`config.mk`:
```
export PLATFORM = ihp-sg13g2
export DESIGN_NAME = blk_xfer_seq
export DESIGN_NICKNAME = d
export VERILOG_FILES = /design/src/rtl/blk_xfer_pkg.sv /design/src/rtl/prio_enc16.sv /design/src/rtl/blk_xfer_seq.sv
export SDC_FILE = /design/constraint.sdc
export NUM_CORES = 1
export LEC_CHECK = 0
export BUFFER_PORTS_ARGS = -buffer_cell sg13g2_buf_4
export CORE_MARGIN = 17
export CORE_UTILIZATION = 51
export DETAILED_ROUTE_END_ITERATION = 16
export GPL_TIMING_DRIVEN = 1
export PLACE_DENSITY_LB_ADDON = 0.25
export SLEW_MARGIN = 5
export SYNTH_ARGS = -nofsm -noshare
export SYNTH_HDL_FRONTEND = slang
export SYNTH_SLANG_ARGS = --single-unit
```
`constraint.sdc`:
```
create_clock -name clk -period 3.21 [get_ports clk]
set_input_delay 0.1605 -clock clk [delete_from_list [all_inputs] [get_ports clk]]
set_output_delay 0.1605 -clock clk [all_outputs]
set_load 0.03 [all_outputs]
```
`src/rtl/blk_xfer_pkg.sv`:
```
// blk_xfer_pkg: shared state encoding, word size and address modes for the block transfer sequencer
package blk_xfer_pkg;
    localparam int WORD_BYTES = 4;
    typedef enum logic [2:0] {IDLE, SCAN, RDREG, MEM, WRREG, WB, DONE} state_e;
    typedef enum logic [1:0] {DEC_POST = 2'b00, DEC_PRE = 2'b01, INC_POST = 2'b10, INC_PRE = 2'b11} addr_mode_e;
endpackage

```
`src/rtl/prio_enc16.sv`:
```
// prio_enc16: index of the lowest set bit of a 16-bit vector plus a non-empty flag
module prio_enc16 (
    input  logic [15:0] vec,
    output logic [3:0]  idx,
    output logic        valid
);
    always_comb begin
        idx = '0;
        for (int i = 15; i >= 0; i--)
            if (vec[i]) idx = 4'(i);
    end
    assign valid = |vec;
endmodule

```
`src/rtl/blk_xfer_seq.sv`:
```
// blk_xfer_seq: LDM/STM block transfer sequencer between a register file and word-addressed memory
// Define BLK_XFER_WBACK_EN to build base-register writeback; otherwise wback is ignored.
module blk_xfer_seq
    import blk_xfer_pkg::*;
(
    input  logic        clk,
    input  logic        rst,
    input  logic        start,
    input  logic        is_load,
    input  logic [15:0] reg_list,
    input  logic [3:0]  base_reg,
    input  logic [31:0] base_val,
    input  logic        up,
    input  logic        pre,
    input  logic        wback,
    output logic        busy,
    output logic        done,
    output logic [3:0]  rf_adrs,
    output logic        rf_wrten,
    output logic [31:0] rf_wrtd,
    input  logic [31:0] rf_rdata,
    output logic        mem_req,
    output logic        mem_we,
    output logic [31:0] mem_addr,
    output logic [31:0] mem_wdata,
    input  logic        mem_ack,
    input  logic [31:0] mem_rdata
);
    state_e      state, state_n, last_n;
    logic [15:0] list_q;
    logic [3:0]  idx_q, enc_idx, wb_adrs;
    logic        enc_valid, load_q, first_q;
    logic [31:0] addr_q, wdata_q, ldata_q, span, first_addr, wb_data;

    function automatic logic [4:0] popcount(input logic [15:0] v);
        popcount = '0;
        for (int i = 0; i < 16; i++) popcount = popcount + 5'(v[i]);
    endfunction

    assign span = {25'd0, popcount(reg_list), 2'b00};

    always_comb begin
        first_addr = base_val;
        case (addr_mode_e'({up, pre}))
            INC_PRE:  first_addr = base_val + 32'(WORD_BYTES);
            INC_POST: first_addr = base_val;
            DEC_PRE:  first_addr = base_val - span;
            DEC_POST: first_addr = base_val - span + 32'(WORD_BYTES);
            default:  first_addr = base_val;
        endcase
    end

    prio_enc16 u_enc (.vec(list_q), .idx(enc_idx), .valid(enc_valid));

`ifdef BLK_XFER_WBACK_EN
    logic wb_q;
    always_ff @(posedge clk or negedge rst) begin
        if (!rst) begin
            wb_q    <= 1'b0;
            wb_adrs <= '0;
            wb_data <= '0;
        end else if (state == IDLE && start) begin
            // a loaded base register takes precedence over the updated base
            wb_q    <= wback && !(is_load && reg_list[base_reg]);
            wb_adrs <= base_reg;
            wb_data <= up ? base_val + span : base_val - span;
        end
    end
    assign last_n = wb_q ? WB : DONE;
`else
    logic [4:0] wb_unused;
    assign wb_unused = {wback, base_reg};
    assign wb_adrs   = '0;
    assign wb_data   = '0;
    assign last_n    = DONE;
`endif

    always_ff @(posedge clk or negedge rst) begin
        if (!rst) begin
            state   <= IDLE;
            list_q  <= '0;
            idx_q   <= '0;
            load_q  <= 1'b0;
            first_q <= 1'b0;
            addr_q  <= '0;
            wdata_q <= '0;
            ldata_q <= '0;
        end else begin
            state   <= state_n;
            first_q <= state != MEM;
            if (state == IDLE && start) begin
                list_q <= reg_list;
                load_q <= is_load;
                addr_q <= first_addr;
            end
            if (state == SCAN) begin
                idx_q  <= enc_idx;
                list_q <= list_q & ~(16'd1 << enc_idx);
            end
            // read data arrives in the first MEM cycle; hold it for the rest of the ack wait
            if (state == MEM && first_q) wdata_q <= rf_rdata;
            if (state == MEM && mem_ack) begin
                ldata_q <= mem_rdata;
                addr_q  <= addr_q + 32'(WORD_BYTES);
            end
        end
    end

    always_comb begin
        state_n = state;
        case (state)
            IDLE:    if (start) state_n = (reg_list == '0) ? DONE : SCAN;
            SCAN:    state_n = load_q ? MEM : RDREG;
            RDREG:   state_n = MEM;
            MEM:     if (mem_ack) state_n = load_q ? WRREG : (enc_valid ? SCAN : last_n);
            WRREG:   state_n = enc_valid ? SCAN : last_n;
            WB:      state_n = DONE;
            DONE:    state_n = IDLE;
            default: state_n = IDLE;
        endcase
    end

    assign busy      = state != IDLE;
    assign done      = state == DONE;
    assign mem_req   = state == MEM;
    assign mem_we    = mem_req && !load_q;
    assign mem_addr  = mem_req ? addr_q : '0;
    assign mem_wdata = mem_we ? (first_q ? rf_rdata : wdata_q) : '0;
    assign rf_wrten  = state == WRREG || state == WB;
    assign rf_adrs   = (state == RDREG || state == WRREG) ? idx_q : (state == WB ? wb_adrs : '0);
    assign rf_wrtd   = state == WRREG ? ldata_q : (state == WB ? wb_data : '0);
endmodule

```
==> flow_summary.ini, run 1 <==
[run_status]
run_status = complete, but fails checks
failed_checks = fanout limit

[sta]
finClkSkew_ns = 0.00946
setup_total_neg_slack_ns = 0
achievable-frequency_mhz = 321
rsz_0062_raised_after_global_routing = true
final.period_utilization = 0.971
hold_viol = 0
timing.slew.headroom = 0.768
post-route-worst-setup-slack_ns = 0.0919
fanout_violations = 1
time_the_worst_path_needs_with_i_o_delays_and_setup_ns = 3.12
number_of_setup_violations_in_the_final_report = 0
finalMaxSlewViolations = 0
worstMarginPinSlew_ns = 0.581

[critical_path]
critical-path-max-stage-delay_ns = 0.19
cp_common_cell = buf_1
timing.critical_path.arrival_ns = 3.37
worst_setup_path_start_kind = input pin
path_delay_family = compound AO/OA/AOI/OAI gates
timing.setup.critical_path_class = input pin to flip-flop
cp_data_required_time_ns = 3.46
maximum_fanout_count_along_the_critical_path = 4
worstSetupEndpointType = flip-flop
timing.reg2reg.setup_slack_ns = 0.40
path_buf_inv = 10
crit_slowest_cell = nor4_2

[layout]
fin_util = 0.728
antenna-diode-count = 0
fillerInstances = 1617
layout.cell_area.non_filler_mm2 = 0.0263
synthToLayoutAreaGrowth_pct = 40.5
share_of_cells_above_drive_strength_1 = 0.176
nets = 2066

[global_routing]
track_usage = 0.135
antenna_found_initial = 0
grt_pass1_wl_um = 81700
grt_pass1_vias = 12100
grt_start_max_net_pins = 17
gr-total-overflow = 0

[min_path]
timing.hold.worst.class = input pin to flip-flop

[power]
p_switching_mw = 3.30
cell_internal_pwr_mw = 6.48
cellPowerDensity_mw_per_mm2 = 372
seq_power_share = 0.345
combinational_fraction_of_design_power = 0.440
design_power_total_mw = 9.78
p_leak_nw = 846
power_switching_share = 0.337
power.share.clock = 0.215
power.ir.vdd_worst_mv = 10.2

[clock_network]
tritoncts.num_buffers = 49
clk_pin_slew_worst_paths_ns = 0.03
cts.root.buffer_cell = buf_8
cts_max_path_buffers = 3
clk-insertion-delay-late_ns = 0.37
clock_sinks = 121
cts_tree = done
h-tree-depth = 5

[drt]
remaining_drc_errors = 0
detailroute.via_count = 12300
antenna_violating_nets_left = 0
dr.first_iter.drc_count = 836
overall_routed_net_length_um = 53800
detailedRoute.firstPassIterationCount = 5
detail_route.wl_per_cell_um = 27.6
route.detailed.vias_per_inst = 6.34

[job]
max_cap_viol_count = 0

[synthesis]
yosysUniqueCellTypes = 35
synth.top_cells.by_count = nor2_1, a21oi_1, dfrbpq_1, o21ai_1, buf_1
avgSynthCellArea_um2 = 13.3
ys_ff_latch = 121
synth.net_count = 1526
ys_warn_count = 1
synth_top_cells_by_area = dfrbpq_1, mux2_1, a21oi_1
synthMostInstantiatedCell = nor2_1
synth_flop_cell = dfrbpq_1
seq_area_frac_synth = 0.317
synth_top_cell_by_area = dfrbpq_1
synth_top_area_share = 0.317
syn_area_mm2 = 0.0187
cells_after_synth = 1402

[die]
core_mm2 = 0.0361
initial_utilization = 0.518
fp.dieH_um = 226
die_w_um = 226
die_area_mm2 = 0.0509
tap-cell-count = 0
num_io_pins = 229
core.rowCount = 50

[place]
place.gp.congestion = 0.519
preCtsSetupSlack_ns = -0.257
placed_area_mm2 = 0.0231
portBuffers = 223
detailedPlacementHpwl_um = 38200
flip-flops by register name, indices dropped and copies added (netlist names):
register  flops
ldata_q      32
list_q       16
idx_q         4
first_q       1
wdata_q      32
addr_q       32
state         3
load_q        1
through the flow:
step / cells / hold slack [ns]
after floorplan: 1402 / 0.258
after global placement: 1782 / 0.278
after detailed placement: 1782 / 0.279
after CTS: 1906 / 0.000834
after global routing: 1947 / 0.00933
final: 1947 / 0.0259
power groups by stage:
stage	registers (mW)	clock network [mW]	logic (mW)
finish	3.37	2.11	4.30
global route	3.42	2.19	4.64
CTS	3.33	2.10	4.06
detailed placement	3.34	0	3.95
global placement	3.31	0	3.90
floorplan	3.24	0	2.70
layout make-up:
type / count / area, µm² / area share
clock inverters: 7 / 38.1 / 0.00145
flip-flops and latches: 121 / 5930 / 0.226
clock buffers: 49 / 1500 / 0.0572
repair buffers: 623 / 6970 / 0.265
multi-input cells: 1088 / 11500 / 0.439
inverters: 59 / 321 / 0.0122
worst reg2reg max path: cells and delay by family (launching register included):
family | cells | stage delay [ns]
AO/OA/AOI/OAI | 2 | 0.21
AND/OR/NAND/NOR | 13 | 2.27
flip-flops | 1 | 0.20
routing by layer:
metal   share of wire  up-vias  wire length (µm)  track usage
Metal4          0.051       15              2760      0.00292
Metal1              -     6038                 -            -
Metal5        0.00089        -                48            0
Metal3           0.46      477             25000        0.221
Metal2           0.48     5808             26000        0.330
cell families after synthesis:
kind of cell,after synthesis,synth area share
xor+xnor,66,0.0512
compound gates,319,0.171
simple gates,604,0.288
buf+inv,193,0.0765
mux,99,0.0961
flops,121,0.317
repair_timing:
action | 4_1_cts | 5_1_grt
setup endpoints to repair | 0 | 25
hold buffers | 68 | 1
resized for setup | 0 | 35
endpoints found under the hold margin | 72 | 1
setup buffers | 0 | 41
cell usage in the layout (no fill, tap or decap), drive strengths merged, types with 11 or more instances in the layout:
cell,count
buf,603
nor2,137
a21oi,128
dfrbpq,121
o21ai,111
mux2,99
nand2,98
and2,97
dlygate4sd3,69
inv,66
xnor2,53
nor2b,48
nor3,45
nand3,41
nor4,37
a22oi,28
a221oi,27
a21o,25
nand4,22
nand2b,21
and3,16
and4,14
xor2,13
or3,11
final timing paths:
kind                              start          end  cells after the start
max in group asynchronous           rst     state[1]                      6
hold reg to reg                idx_q[1]     idx_q[1]                      2
setup / recovery            reg_list[7]   addr_q[16]                     28
setup reg to reg              addr_q[3]   addr_q[31]                     15
min in group asynchronous           rst   ldata_q[5]                      2
hold / removal             rf_rdata[26]  wdata_q[26]                      2
Note: power is estimated with default switching activity, not from simulation.
==> run 2, diff against run 1 <==
HOLD_SLACK_MARGIN = 0.06   (was default)
==> run 2 against run 1 <==
  * The flow still finishes with violations (fanout limit)
  * Total power fell by 0.47%
  * Utilization grew 0.56 points
  * Critical path depth shrank 2
  * Sequential power about the same
  * Clock power is essentially flat
  * Clock-buffer cell count unchanged
  * Critical endpoint is now addr_q[31]
  * Largest cell class unchanged
==> flow_summary.ini, run 2 (same netlist as run 1, synthesis figures left out) <==
[run_status]
run_status = complete, but fails checks
failed_checks = fanout limit

[clock_network]
cts_tree = done
h-tree-depth = 5
clock_sinks = 121
tritoncts.num_buffers = 49
cts.root.buffer_cell = buf_8
clk-insertion-delay-late_ns = 0.38
cts_max_path_buffers = 3
clk_pin_slew_worst_paths_ns = 0.03

[layout]
share_of_cells_above_drive_strength_1 = 0.173
mostFrequentLayoutCell = buf_1
layout.cells.most_common_list = buf_1, buf_4, nor2_1
synthToLayoutAreaGrowth_pct = 41.6
antenna-diode-count = 0
finish.cell_count_without_fillers = 1949
largestRegisters = addr_q: 32 flops, ldata_q: 32 flops, wdata_q: 32 flops
nets = 2068
fillerInstances = 1587

[power]
seq_power_share = 0.347
power.share.clock = 0.215
design_power_total_mw = 9.73
power.ir.vdd_worst_mv = 5.93
p_switching_mw = 3.26
power_switching_share = 0.335
cellPowerDensity_mw_per_mm2 = 367
cell_internal_pwr_mw = 6.47
p_leak_nw = 843
combinational_fraction_of_design_power = 0.438

[global_routing]
grt_start_max_net_pins = 17
track_usage = 0.136
grt_pass1_wl_um = 82200
grt_pass1_vias = 12100
gr-total-overflow = 0
antenna_found_initial = 0

[min_path]
timing.hold.worst.start = base_val[17]
timing.hold.worst.class = input pin to flip-flop
hold_end = addr_q[17]
min_delay_path_depth = 4

[die]
fp.dieH_um = 226
die_area_mm2 = 0.0509
die_w_um = 226
core_mm2 = 0.0361
core.rowCount = 50
num_io_pins = 229
initial_utilization = 0.518
tap-cell-count = 0

[sta]
worstMarginPinSlew_ns = 0.555
holdWs_ns = 0.0913
finalMaxSlewViolations = 0
achievable-frequency_mhz = 320
hold_viol = 0
fanout_violations = 1
setup_total_neg_slack_ns = 0
time_the_worst_path_needs_with_i_o_delays_and_setup_ns = 3.13
final.period_utilization = 0.974
timing.slew.headroom = 0.779
finClkSkew_ns = 0.0263
number_of_setup_violations_in_the_final_report = 0
rsz_0062_raised_after_global_routing = true

[place]
portBuffers = 223
place.gp.congestion = 0.519
detailedPlacementHpwl_um = 38200
placed_cells = 1782

[drt]
overall_routed_net_length_um = 54000
detailedRoute.firstPassIterationCount = 4
detailroute.via_count = 12400
remaining_drc_errors = 0
detail_route.wl_per_cell_um = 27.7
route.detailed.vias_per_inst = 6.36
antenna_violating_nets_left = 0
dr.first_iter.drc_count = 944

[critical_path]
reg2reg_depth = 15
worstSetupEndpointType = flip-flop
r2r_startpoint = addr_q[3]
critical_path.startpoint = reg_list[7]
timing.setup.critical_path_class = input pin to flip-flop
worst_setup_path_start_kind = input pin
timing.reg2reg.setup_slack_ns = 0.35
timing.critical_path.arrival_ns = 3.36
r2r_end = addr_q[31]
maximum_fanout_count_along_the_critical_path = 4
cp_data_required_time_ns = 3.44

[job]
max_cap_viol_count = 0
-- run 2: changes by cell type in the layout (fill, tap and decap cells not counted), sizes merged --
| cell | delta |
|---|---|
| buf | -17 |
| dlygate4sd3 | +19 |
-- run 2: cell type report --
cell class              count  area (µm²)  share of cell area
multi-input cells        1088       11500               0.435
clock inverters             7        38.1             0.00144
clock buffers              49        1500              0.0568
repair buffers            625        7170               0.271
flip-flops and latches    121        5930               0.224
inverters                  59         321              0.0121
-- run 2: worst max-delay path by stage --
stage | to | depth (start not counted)
global route | addr_q[27] | 26
CTS | addr_q[16] | 24
finish | addr_q[31] | 26
floorplan | addr_q[31] | 25
global placement | addr_q[24] | 23
detailed placement | addr_q[16] | 24
-- run 2: power groups by stage --
stage	sequential [mW]	clock, mW	combinational [mW]
floorplan	3.24	0	2.70
global placement	3.31	0	3.90
detailed placement	3.34	0	3.95
CTS	3.33	2.10	4.08
global route	3.42	2.19	4.60
finish	3.37	2.09	4.27
-- run 2: layer usage --
metal	vias to the layer above	wire length, µm	track usage
Metal5	-	74	0
Metal4	6	3010	0.00636
Metal3	516	24900	0.221
Metal2	5835	26100	0.330
Metal1	6032	-	-
-- run 2: critical path, cell delays in order --
cell      delay, ns
buf_16         0.06
xnor2_1        0.12
buf_2          0.14
buf_1          0.08
mux2_1         0.16
a22oi_1        0.12
nand2_1        0.11
o21ai_1        0.17
buf_1          0.12
a22oi_1        0.12
o21ai_1        0.15
buf_1          0.11
nand4_1        0.09
o21ai_1        0.20
nor4_2         0.10
buf_2          0.10
a21oi_2        0.10
o21ai_1        0.10
a221oi_1       0.21
nand4_1        0.13
buf_4          0.13
nor3_2         0.16
buf_1          0.12
mux2_1         0.16
o21ai_1        0.09
a22oi_1        0.07
-- run 2: per-stage QoR --
stage | cell area, µm² | utilization | worst slack [ns]
after detailed placement | 23100 | 0.640 | -0.257
final | 26500 | 0.734 | 0.0844
after global placement | 23100 | 0.640 | -0.140
after CTS | 26000 | 0.721 | 0.126
after global routing | 26500 | 0.734 | -0.113
after floorplan | 18800 | - | -0.235
-- run 2: what timing repair did --
action | CTS | global route
setup buffers | 0 | 24
endpoints found under the setup margin | 0 | 23
resized for setup | 0 | 32
hold endpoints to repair | 88 | 4
hold buffers | 84 | 4
==> run 3, diff against run 2 <==
RECOVER_POWER = 100   (was default)
==> run 3 against run 2 <==
  * The run still ends with fanout limit unresolved
  * Utilization shrank 2.1 points
  * Sequential share of layout area rose by 0.67 points
  * Largest cell class unchanged
  * Clock skew barely moved
==> flow_summary.ini, run 3 (same netlist as run 1, synthesis figures left out) <==
[clock_network]
clock_sinks = 121
tritoncts.num_buffers = 49
h-tree-depth = 5
clk-insertion-delay-late_ns = 0.38
clk_pin_slew_worst_paths_ns = 0.03
cts_max_path_buffers = 3
cts.root.buffer_cell = buf_8
cts_tree = done

[critical_path]
worstSetupEndpointType = flip-flop
cp_data_required_time_ns = 3.44
timing.setup.critical_path_class = input pin to flip-flop
reg2reg_depth = 15
timing.critical_path.arrival_ns = 3.37
maximum_fanout_count_along_the_critical_path = 4
worst_setup_path_start_kind = input pin

[global_routing]
track_usage = 0.136
grt_start_max_net_pins = 17
gr-total-overflow = 0
grt_pass1_vias = 12100
antenna_found_initial = 0
grt_pass1_wl_um = 82200

[layout]
synthToLayoutAreaGrowth_pct = 37.5
area.sequential_mm2 = 0.00593
mostFrequentLayoutCell = buf_1
finish.cell_count_without_fillers = 1949
nets = 2068
antenna-diode-count = 0
fillerInstances = 1681
largestRegisters = addr_q: 32 flops, ldata_q: 32 flops, wdata_q: 32 flops
area_of_the_multi_input_gates_mm2 = 0.0115
layout.cells.most_common_list = buf_1, nor2_1, a21oi_1, dfrbpq_1, buf_4
share_of_cells_above_drive_strength_1 = 0.119

[die]
num_io_pins = 229
fp.dieH_um = 226
tap-cell-count = 0
die_area_mm2 = 0.0509
core.rowCount = 50
die_w_um = 226
initial_utilization = 0.518
core_mm2 = 0.0361

[place]
preCtsSetupSlack_ns = -0.257
placed_cells = 1782
place.gp.congestion = 0.519
portBuffers = 223
detailedPlacementHpwl_um = 38200

[drt]
detailedRoute.firstPassIterationCount = 5
metal4RoutedLength_um = 3290
detail_route.wl_per_cell_um = 27.7
route.detailed.vias_per_inst = 6.38
detailroute.via_count = 12400
dr_wl_metal3_um = 24700
antenna_violating_nets_left = 0
dr.first_iter.drc_count = 921
overall_routed_net_length_um = 53900
remaining_drc_errors = 0
detail_route.wirelength.metal2_um = 25800

[power]
power.ir.vdd_worst_mv = 10.3
cellPowerDensity_mw_per_mm2 = 368
design_power_total_mw = 9.47
p_leak_nw = 859

[sta]
holdWs_ns = 0.0914
timing.slew.headroom = 0.781
finalMaxSlewViolations = 0
number_of_setup_violations_in_the_final_report = 0
hold_viol = 0
rsz_0062_raised_after_global_routing = true
post-route-worst-setup-slack_ns = 0.0744
achievable-frequency_mhz = 319
fanout_violations = 1
finClkSkew_ns = 0.0260
worstMarginPinSlew_ns = 0.549
final.period_utilization = 0.977
time_the_worst_path_needs_with_i_o_delays_and_setup_ns = 3.14

[job]
max_cap_viol_count = 0

[min_path]
timing.hold.worst.class = input pin to flip-flop
min_delay_path_depth = 4

[run_status]
run_status = complete, but fails checks
failed_checks = fanout limit
## run 3: cell count changes in the layout (fill, tap and decap cells not counted)
cell / before / now
buf_4: 225 / 119
buf_1: 283 / 390
buf_2: 22 / 21
## run 3: path summary, 6_finish.rpt
path / startpoint / to / slack, ns
max: reg_list[7] / addr_q[31] / 0.07
min: base_val[17] / addr_q[17] / 0.09
max reg2reg: addr_q[3] / addr_q[31] / 0.36
min reg2reg: idx_q[1] / idx_q[1] / 0.28
max in group asynchronous: rst / wdata_q[12] / 1.81
min in group asynchronous: rst / ldata_q[5] / 0.50
## run 3: critical path, cell delays in order
cell and delay, ns:
buf_16 0.06, xnor2_1 0.12, buf_2 0.14, buf_1 0.08
mux2_1 0.16, a22oi_1 0.12, nand2_1 0.11, o21ai_1 0.17
buf_1 0.12, a22oi_1 0.12, o21ai_1 0.15, buf_1 0.11
nand4_1 0.09, o21ai_1 0.20, nor4_2 0.10, buf_2 0.10
a21oi_2 0.10, o21ai_1 0.10, a221oi_1 0.21, nand4_1 0.13
buf_4 0.13, nor3_2 0.16, buf_1 0.12, mux2_1 0.16
o21ai_1 0.09, a22oi_1 0.07
## run 3: metrics by stage
stage	setup TNS, ns	utilization	cell area, µm²
final	0	0.712	25700
after floorplan	-2.04	-	18800
after CTS	0	0.721	26000
after global placement	-2.14	0.640	23100
after detailed placement	-4.86	0.640	23100
after global routing	-1.16	0.712	25700
## run 3: cell type report
cell class,instances,share of cell area
clock inverters,7,0.00148
clock buffers,49,0.0585
repair buffers,625,0.249
flip-flops and latches,121,0.231
inverters,59,0.0125
multi-input cells,1088,0.448
## run 3: power breakdown
group	internal [mW]	switching (mW)
Sequential	3.04	0.340
Combinational	1.71	2.29
Clock	1.48	0.612
Total	6.23	3.24
## run 3: what timing repair did
action	4_1_cts	5_1_grt
resized for setup	0	32
endpoints found under the setup margin	0	23
setup buffers	0	24
hold endpoints to repair	88	4
hold buffers	84	4
## run 3: layer usage
metal,GRT usage,part of all wire,up-vias
Metal2,0.330,0.48,5827
Metal4,0.00636,0.061,24
Metal1,-,-,6036
Metal3,0.221,0.46,543
Metal5,0,0.0017,-
